`src/rtl/ft245_tx_ctrl.sv`:
```
// rtl/ft245_tx_ctrl.sv - FT245 synchronous-FIFO transmit controller
//
// Moves words from a source FIFO (one-cycle read latency) onto the FT245
// write bus through a 2-entry holding buffer, so a byte already requested
// from the FIFO is never lost when the device deasserts TX space.
//
// Optional feature: define FT245_TX_SIWU_EN to build the send-immediate
// (SIWU) FSM. Without it ft_siwu_n is tied high.
//
// Ports:
//   clk          FT245 bus clock, rising edge
//   rst          synchronous active-high reset
//   fifo_empty   source FIFO empty flag
//   fifo_ren     source FIFO read request (combinational)
//   fifo_rdata   source FIFO read data, valid with fifo_rvalid
//   fifo_rvalid  read data valid, one cycle after an accepted fifo_ren
//   ft_txe_n     device TX space available, active-low
//   ft_wr_n      write strobe, active-low
//   ft_data      write data (buffer head)
//   ft_siwu_n    send-immediate strobe, active-low
//   tx_bytes     completed bus transfers, wraps modulo 2^32
//   busy         buffer non-empty or FIFO read in flight

module ft245_tx_ctrl #(
  parameter int DATA_W    = 8,
  parameter int SIWU_IDLE = 16
) (
  input  logic              clk,
  input  logic              rst,
  input  logic              fifo_empty,
  output logic              fifo_ren,
  input  logic [DATA_W-1:0] fifo_rdata,
  input  logic              fifo_rvalid,
  input  logic              ft_txe_n,
  output logic              ft_wr_n,
  output logic [DATA_W-1:0] ft_data,
  output logic              ft_siwu_n,
  output logic [31:0]       tx_bytes,
  output logic              busy
);

  logic [DATA_W-1:0] r_buf [0:1];
  logic              r_head;
  logic              r_tail;
  logic [1:0]        r_count;
  logic              r_ren_q;
  logic [31:0]       r_tx_bytes;

  logic              w_xfer;
  logic              w_push;
  logic              w_busy;
  logic [2:0]        w_inflight;

  assign w_xfer = (r_count != 2'd0) & ~ft_txe_n;
  assign w_push = fifo_rvalid;
  assign w_busy = (r_count != 2'd0) | r_ren_q;

  // Occupancy the buffer will have once the outstanding read lands and this
  // cycle's transfer (if any) leaves; a new read is only safe below 2.
  assign w_inflight = {1'b0, r_count} + {2'b00, r_ren_q} - {2'b00, w_xfer};

  // Strobes are gated with rst so a reset mid-burst never drives a write.
  assign fifo_ren = ~rst & ~fifo_empty & (w_inflight < 3'd2);
  assign ft_wr_n  = ~(w_xfer & ~rst);
  assign ft_data  = r_buf[r_head];
  assign busy     = w_busy & ~rst;
  assign tx_bytes = r_tx_bytes;

  always_ff @(posedge clk) begin
    if (rst) begin
      r_count    <= 2'd0;
      r_head     <= 1'b0;
      r_tail     <= 1'b0;
      r_ren_q    <= 1'b0;
      r_tx_bytes <= 32'd0;
    end else begin
      r_ren_q <= fifo_ren;
      if (w_push) r_tail <= ~r_tail;
      if (w_xfer) begin
        r_head     <= ~r_head;
        r_tx_bytes <= r_tx_bytes + 32'd1;
      end
      if (w_push && !w_xfer)      r_count <= r_count + 2'd1;
      else if (!w_push && w_xfer) r_count <= r_count - 2'd1;
    end
  end

  // Data storage carries no reset; contents after reset are don't-care.
  always_ff @(posedge clk) begin
    if (!rst && w_push) r_buf[r_tail] <= fifo_rdata;
  end

  always @(posedge clk) begin
    assert (SIWU_IDLE >= 1 && SIWU_IDLE <= 255);
    if (!rst) begin
      assert (!(w_push && !w_xfer && r_count == 2'd2));
      assert (!(fifo_rvalid && !r_ren_q));
    end
  end

`ifdef FT245_TX_SIWU_EN
  typedef enum logic [1:0] {S_IDLE, S_ACTIVE, S_WAIT, S_PULSE} siwu_state_t;

  localparam logic [7:0] SIWU_IDLE_8 = SIWU_IDLE[7:0];

  siwu_state_t r_state;
  siwu_state_t w_state_nxt;
  logic [7:0]  r_idle_cnt;

  // Counter is held at 0 outside WAIT, so it is clear on entry to WAIT.
  always_ff @(posedge clk) begin
    if (rst) begin
      r_state    <= S_IDLE;
      r_idle_cnt <= 8'd0;
    end else begin
      r_state <= w_state_nxt;
      if (r_state == S_WAIT) r_idle_cnt <= r_idle_cnt + 8'd1;
      else                   r_idle_cnt <= 8'd0;
    end
  end

  always_comb begin
    w_state_nxt = r_state;
    case (r_state)
      S_IDLE:   if (w_xfer) w_state_nxt = S_ACTIVE;
      S_ACTIVE: if (!w_busy) w_state_nxt = S_WAIT;
      S_WAIT: begin
        if (w_busy)                                w_state_nxt = S_ACTIVE;
        else if (r_idle_cnt + 8'd1 == SIWU_IDLE_8) w_state_nxt = S_PULSE;
      end
      S_PULSE:  w_state_nxt = S_IDLE;
      default:  w_state_nxt = S_IDLE;
    endcase
  end

  always_comb begin
    ft_siwu_n = ~((r_state == S_PULSE) & ~rst);
  end
`else
  assign ft_siwu_n = 1'b1;
`endif

endmodule
```
`config.mk`:
```
export PLATFORM = asap7
export DESIGN_NAME = ft245_tx_ctrl
export DESIGN_NICKNAME = d
export VERILOG_FILES = /design/src/rtl/ft245_tx_ctrl.sv
export SDC_FILE = /design/constraint.sdc
export NUM_CORES = 1
export LEC_CHECK = 0
export ABC_AREA = 1
export BUFFER_PORTS_ARGS = -buffer_cell BUFx4_ASAP7_75t_R
export CAP_MARGIN = 5
export CORE_AREA = 0.5 0.5 11.8 12
export CORNER = BC
export CTS_BUF_LIST = BUFx4_ASAP7_75t_R BUFx8_ASAP7_75t_R
export DETAILED_ROUTE_END_ITERATION = 7
export DIE_AREA = 0 0 12.3 12.5
export HOLD_SLACK_MARGIN = 15.0
export PLACE_DENSITY_LB_ADDON = 0.25
export SYNTH_ARGS = -nofsm -noshare
export SYNTH_HDL_FRONTEND = slang
export SYNTH_SLANG_ARGS = --single-unit
```
`constraint.sdc`:
```
# times in ps, capacitances in fF
create_clock -name clk -period 186 [get_ports clk]
set_input_delay 27.9 -clock clk [delete_from_list [all_inputs] [get_ports clk]]
set_output_delay 27.9 -clock clk [all_outputs]
set_load 3 [all_outputs]
```
==> results of run 1 <==
==> power breakdown <==
part / total (uW) / internal (uW) / switching, uW
sequential: 528 / 493 / 35.2
clock: 241 / 79.0 / 162
combinational: 247 / 137 / 110
total: 1020 / 709 / 307
==> cells by family after synthesis <==
kind of cell    after synthesis
compound gates               72
buf+inv                      73
flops                        54
other cells                   1
simple gates                159
==> worst reg2reg max path, stage by stage (launching register included) <==
cell      delay (ps)
DFFHQNx2          46
BUFx3             15
AOI21x1           11
BUFx3             21
NAND2x1           15
NOR2x2            18
NAND2x1           18
AND2x2            18
OAI21x1            9
INVx2              5
==> final timing paths <==
kind | startpoint | to | slack [ps] | cells after the start
worst max-delay path | r_count[1]$_SDFFE_PP0P_ | fifo_ren | -14 | 4
worst min-delay path | fifo_rvalid | r_tail$_SDFFE_PP0P_ | 22 | 4
worst max register to register | r_count[1]$_SDFFE_PP0P_ | tx_bytes[9]$_SDFFE_PP0P_ | 3 | 9
worst min register to register | tx_bytes[30]$_SDFFE_PP0P_ | tx_bytes[30]$_SDFFE_PP0P_ | 37 | 1
==> Yosys cell counts <==
library cell / count
NOR3x1: 2
INVx2: 4
AOI221x1: 1
BUFx3: 2
NOR2x1: 74
BUFx5: 1
DFFHQNx1: 54
NAND2x2: 5
AND3x1: 12
BUFx6f: 1
INVx1: 54
INVx4: 1
NAND2x1: 36
AND2x2: 9
AND3x4: 2
AOI211x1: 1
BUFx2: 6
NOR2x2: 7
OA211x2: 6
AOI21x1: 15
OAI21x1: 13
TIEHIx1: 1
NAND3x2: 2
BUFx4f: 1
AO21x1: 29
NAND3x1: 10
OA21x2: 7
INVx3: 3
==> layer usage <==
layer  vias to the layer above  track usage  part of all wire
M7                           -            0                 0
M1                        1310            -                 -
M5                           0       0.0169             0.024
M4                          28       0.0218             0.053
M2                        1628        0.155              0.44
M3                         100        0.138              0.49
M6                           0            0                 0
==> state kept, by name (all words and copies together), names as in the netlist, named ones only <==
register  count
r_ren_q       1
r_count       2
r_tail        1
r_head        1
tx_bytes     32
r_buf        16
==> cell type report <==
| cell class | instances | area share |
|---|---|---|
| multi-input combinational | 231 | 0.429 |
| sequential | 54 | 0.279 |
| timing repair buffer | 105 | 0.178 |
| inverter | 62 | 0.0514 |
| tap | 84 | 0.0434 |
| clock buffer | 5 | 0.00903 |
| clock inverter | 3 | 0.00903 |
| tie | 1 | 0.000774 |
==> metrics by stage <==
stage	std cells	power, uW	hold WS (ps)
CTS	530	995	21.0
detailed placement	501	750	36.4
global route	545	1050	21.9
finish	545	1020	21.5
global placement	501	748	36.6
floorplan	359	691	31.5
==> repair_timing <==
item,CTS,global route
endpoints found under the hold margin,19,0
endpoints found under the setup margin,11,21
resized for setup,8,17
setup buffers,2,14
hold buffers,19,0
cloned,0,1
pin swaps,0,4
==> results.cfg, run 1 <==
[detailed_routing]
num_vias = 3066
routed_wirelength_um = 825
wl_per_cell_um = 1.51
drt-m2-wl_um = 359
drcViolationCount = 0
wl_m3_um = 401
drtPass1Iterations = 2
ant_nets = 0
via_per_inst = 5.63
first_iter_violations = 14
routed-wl-m4_um = 44

[cells_and_area]
multi_input_area_um2 = 24.2
final_util = 0.443
fillers = 677
drive_gt1_frac = 0.364
final_common_cell = NOR2x1
area_growth_pct = 30.1
final_cell_area_um2 = 56.5
layout_common_cells = NOR2x1, INVx1, DFFHQNx1
diodes = 0
seq_area_um2 = 15.8
fin_nets = 473

[global_routing]
grt_pass1_vias = 3001
grt_overflow_total = 0
grt_usage = 0.0684
grt_max_degree = 19
grt_pass1_wl_um = 1350

[cts]
cts.sinks = 54
clockBufferDepth = 2
numCtsBuffers = 5
cts_tree = done
cts_max_level = 2
clockRootBuffer = BUFx4
path_clk_slew_ps = 24
clock_latency_ps = 46

[sta]
period_minus_slack_ps = 200
fin_crit_sh = 1.08
skew_ps = 3.72
hold_viol_final = 0
relSlewSlack = 0.827
final.setup.tns_ps = -23.6
fmax_ghz = 4.99
rsz0062_at_grt = yes
slew_viol_final = 0
setup_violations = 5
worst_pin_slew_ps = 55.3
worst_slack_ps = -14.3

[place]
place_hpwl_um = 627
gp_congestion = 0.532
place_ws_ps = -2.31
place_area_um2 = 51.8
placement.io_buffers = 55

[synthesis]
synthesis.area_um2 = 43.4
synth-adder-area-share = 0
syn_avg_cell_area_um2 = 0.121
synth-simple-area-share = 0.372
synth_top_area_cell = DFFHQNx1
synth_comb_area_leader = simple AND/OR/NAND/NOR gates
syn-instance-count = 359
yosys-top-cells-area = DFFHQNx1, NOR2x1, NAND2x1, AO21x1, INVx1
yosysSeqAreaShare = 0.363
syn_nets = 372
synth_compound_area_frac = 0.175
synth_xor_area_frac = 0
yosysTopAreaCellShare = 0.363
ys_ff_latch = 54
synth_cell_types = 28
ys_warn_count = 1

[run_status]
violations = setup timing
outcome = finished with violations

[pwr]
p_per_area_nw_per_um2 = 18000
ir_drop_mv = 9.02
leakagePower_uw = 0.0343

[floorplanning]
fp.coreArea_um2 = 127
die_x_um = 12.3
num_rows = 42
dieHeight_um = 12.5
die_area_um2 = 154
io_pins = 57
start_util = 0.341

[critical_path]
crit_buf_inv = 2
required_ps = 158
cp_cell_sequence = BUFx6f, OA211x2, OA211x2, BUFx6f
slowest_stage = DFFHQNx2
slowest_delay_ps = 47
cp_top_family = compound AO/OA/AOI/OAI gates
crit_type = reg2out
worstPathMaxFanout = 4
cp.arrival_ps = 172
endpoint_kind = output port
startpoint_type = flop

[min_path]
min_path_type = in2reg

[flow_run]
cap_violations = 0
No activity file was read; power rests on OpenSTA's default activity.
==> run 2, diff against run 1 <==
Settings changed: CORE_AREA 0.5 0.5 11.8 12 to 1 1 11 11.2, DIE_AREA 0 0 12.3 12.5 to 0 0 12 12.2.
==> results.cfg, run 2 (same netlist as run 1, synthesis figures left out) <==
[global_routing]
grt_pass1_vias = 2985
grt_pass1_wl_um = 1330
grt_overflow_total = 0
grt_max_degree = 20
grt_usage = 0.0677

[cts]
clockBufferDepth = 2
numCtsBuffers = 5
clockRootBuffer = BUFx4
path_clk_slew_ps = 25
cts.sinks = 54
cts_tree = done
clock_latency_ps = 46
cts_max_level = 2

[flow_run]
cap_violations = 0

[sta]
whs_ps = 20.0
fmax_ghz = 4.97
hold_viol_final = 0
skew_ps = 3.53
final.setup.tns_ps = -15.7
setup_violations = 2
worst_slack_ps = -15.4
rsz0062_at_grt = yes
period_minus_slack_ps = 201
fin_crit_sh = 1.08
worst_pin_slew_ps = 56.3
relSlewSlack = 0.824
slew_viol_final = 0

[floorplanning]
dieHeight_um = 12.2
die_area_um2 = 146
die_x_um = 12
start_util = 0.437
fp.coreArea_um2 = 99.3
num_rows = 37
io_pins = 57

[run_status]
violations = setup timing
outcome = finished with violations

[critical_path]
crit_type = reg2out
required_ps = 158
worstPathMaxFanout = 5
startpoint_type = flop
endpoint_kind = output port
cp.arrival_ps = 173

[detailed_routing]
routed_wirelength_um = 782
wl_per_cell_um = 1.49
ant_nets = 0
drtPass1Iterations = 3
via_per_inst = 5.73
num_vias = 3015
drcViolationCount = 0
first_iter_violations = 52

[pwr]
power.share.switching = 0.304
p_comb_frac = 0.235
power_frac_clock = 0.246
ir_drop_mv = 8.50
seqPwrFrac = 0.519
power.internal_uw = 706
p_per_area_nw_per_um2 = 18300
power.switching_uw = 308
leakagePower_uw = 0.0334

[place]
placement.io_buffers = 55
gp_congestion = 0.532
place_hpwl_um = 603

[cells_and_area]
area_growth_pct = 27.6
fin_nets = 464
final_common_cell = NOR2x1
largest_reg_flops = 32
diodes = 0
final_util = 0.558
layout_common_cells = NOR2x1, INVx1, DFFHQNx1
drive_gt1_frac = 0.350

[min_path]
min_path_type = in2reg
-- run 2: cell count changes in the layout (fill, tap and decap cells not counted), sizes merged --
cell / previous run / this run
BUF: 110 / 101
-- run 2: critical path, cell delays in order (launching register included) --
cell and delay (ps):
DFFHQNx2 47, BUFx6f 17, OA211x2 23, OA211x2 27, BUFx6f 14
-- run 2: worst paths after layout --
path,slack [ps],end,cells after the start,startpoint
setup reg to reg,7,tx_bytes[21]$_SDFFE_PP0P_,9,r_count[1]$_SDFFE_PP0P_
setup / recovery,-15,fifo_ren,4,r_count[1]$_SDFFE_PP0P_
hold reg to reg,37,tx_bytes[30]$_SDFFE_PP0P_,1,tx_bytes[30]$_SDFFE_PP0P_
hold / removal,20,r_tail$_SDFFE_PP0P_,4,fifo_rvalid
-- run 2: area by class of cell --
cell class / instances / area [um^2]
Inverter: 62 / 2.90
Fill cell: 539 / 43.9
Timing Repair Buffer: 96 / 9.30
Sequential cell: 54 / 15.8
Tap cell: 74 / 2.16
Clock buffer: 5 / 0.510
Clock inverter: 3 / 0.569
Tie cell: 1 / 0.0437
Multi-Input combinational cell: 231 / 24.1
-- run 2: what timing repair did --
action,4_1_cts,5_1_grt
gates cloned,0,1
gates resized for setup,10,15
hold endpoints to repair,19,0
setup buffers,3,4
endpoints found under the setup margin,10,13
hold buffers,19,0
pin swaps,0,4
-- run 2: power by group through the flow --
| stage | Sequential (uW) | Combinational [uW] | Clock [uW] |
|---|---|---|---|
| floorplan | 539 | 153 | 0 |
| global placement | 539 | 208 | 0 |
| detailed placement | 540 | 209 | 0 |
| CTS | 522 | 229 | 255 |
| global route | 529 | 250 | 267 |
| finish | 526 | 239 | 249 |
-- run 2: layer usage --
metal  global-route usage  routed length [um]
M2                  0.153                 331
M3                  0.134                 368
M4                 0.0235                  54
M5                 0.0200                  27
M6                      0                   0
M7                      0                   0
-- run 2: stage by stage --
step | std cells | area, um^2 | power, uW | setup slack, ps
2_1_floorplan | 359 | 43.4 | 691 | 1.04
3_5_place_dp | 491 | 51.5 | 749 | 5.87
4_1_cts | 521 | 54.5 | 1010 | -15.9
3_3_place_gp | 491 | 51.5 | 747 | 8.67
5_1_grt | 526 | 55.4 | 1050 | -20.2
6_report | 526 | 55.4 | 1010 | -15.4
==> run 3, diff against run 2 <==
Settings changed: CORE_AREA 1 1 11 11.2 to 1 1 10.2 10.4, DIE_AREA 0 0 12 12.2 to 0 0 11.2 11.4.
==> results.cfg, run 3 (same netlist as run 1, synthesis figures left out) <==
[floorplanning]
dieHeight_um = 11.4
start_util = 0.518
num_rows = 34
fp.coreArea_um2 = 83.8
die_x_um = 11.2
die_area_um2 = 128
io_pins = 57

[place]
gp_congestion = 0.539
placement.io_buffers = 55
dp.cells = 485
place_hpwl_um = 587

[sta]
rsz0062_at_grt = yes
period_minus_slack_ps = 202
relSlewSlack = 0.770
worst_pin_slew_ps = 73.5
fmax_ghz = 4.94
setup_violations = 1
skew_ps = 4.49
fin_crit_sh = 1.09
hold_viol_final = 0
final.setup.tns_ps = -16.2
whs_ps = 21.2
slew_viol_final = 0
worst_slack_ps = -16.2

[run_status]
violations = setup timing
outcome = finished with violations

[pwr]
ir_drop_mv = 7.04
power_frac_clock = 0.236
finalPower_uw = 1000
power.switching_uw = 301
power.share.switching = 0.299
power.internal_uw = 703
leakagePower_uw = 0.0332
p_per_area_nw_per_um2 = 18200
seqPwrFrac = 0.524
p_comb_frac = 0.240

[cts]
clock_latency_ps = 47
cts_max_level = 2
path_clk_slew_ps = 24
clockRootBuffer = BUFx4
cts.sinks = 54
numCtsBuffers = 5
cts_tree = done
clockBufferDepth = 2

[critical_path]
cp.arrival_ps = 174
cp_cell_sequence = BUFx6f, OA211x2, OA211x2, BUFx6f
startpoint_type = flop
crit_type = reg2out
slowest_stage = DFFHQNx2
worstPathMaxFanout = 5
slowest_delay_ps = 48
endpoint_kind = output port
required_ps = 158

[detailed_routing]
drtPass1Iterations = 4
drcViolationCount = 0
wl_per_cell_um = 1.49
first_iter_violations = 43
ant_nets = 0
num_vias = 3019
routed_wirelength_um = 774
via_per_inst = 5.82

[global_routing]
grt_overflow_total = 0
grt_pass1_wl_um = 1270
grt_pass1_vias = 2942
grt_max_degree = 26
grt_usage = 0.0739

[cells_and_area]
diodes = 0
largest_reg_flops = 32
fillers = 461
drive_gt1_frac = 0.348
final_util = 0.658
layout_common_cells = NOR2x1, INVx1, DFFHQNx1
area_growth_pct = 27.0
fin_nets = 463
final_common_cell = NOR2x1
fin_cells = 519

[min_path]
min_path_type = in2reg

[flow_run]
cap_violations = 0
-- run 3: changes by cell type in the layout (fill, tap and decap cells not counted), sizes merged --
| cell | change |
|---|---|
| BUF | -1 |
-- run 3: final timing paths --
path	start	endpoint	slack, ps	cells after the start
min reg2reg	tx_bytes[30]$_SDFFE_PP0P_	tx_bytes[30]$_SDFFE_PP0P_	37	1
max reg2reg	r_count[0]$_SDFFE_PP0P_	tx_bytes[9]$_SDFFE_PP0P_	3	10
max	r_count[1]$_SDFFE_PP0P_	fifo_ren	-16	4
min	fifo_rvalid	r_tail$_SDFFE_PP0P_	21	4
-- run 3: power by group through the flow --
stage,registers (uW),logic [uW],clock network (uW)
final,526,241,237
after CTS,523,223,238
after detailed placement,540,209,0
after floorplan,539,153,0
after global placement,539,208,0
after global routing,528,250,251
-- run 3: timing repair --
item,4_1_cts,5_1_grt
hold endpoints to repair,19,0
setup endpoints to repair,10,13
hold buffers,19,0
resized for setup,4,19
gates cloned,0,1
setup buffers,2,4
-- run 3: area by class of cell --
type / instances / area, um^2 / share of cell area
timing repair buffer: 95 / 9.30 / 0.169
tie: 1 / 0.0437 / 0.000793
tap: 68 / 1.98 / 0.0360
multi-input combinational: 231 / 24.1 / 0.438
sequential: 54 / 15.8 / 0.286
clock buffer: 5 / 0.510 / 0.00926
inverter: 62 / 2.90 / 0.0526
clock inverter: 3 / 0.496 / 0.00899
-- run 3: critical path, delay by kind of cell, from the launching register on --
kind	cells	cell delay (ps)
AOI/OAI and AO/OA	2	49
buffers and inverters	2	31
DFF	1	48
-- run 3: layer usage --
metal / routed length [um] / global-route usage
M2: 321 / 0.165
M3: 369 / 0.146
M4: 54 / 0.0264
M5: 28 / 0.0226
M6: 0 / 0
M7: 1 / 0
-- run 3: metrics by stage --
stage,cell area [um^2],worst slack (ps)
after floorplan,43.4,1.04
after global placement,51.3,7.61
after detailed placement,51.3,4.00
after CTS,54.0,-15.9
after global routing,55.1,-19.8
final,55.1,-16.2
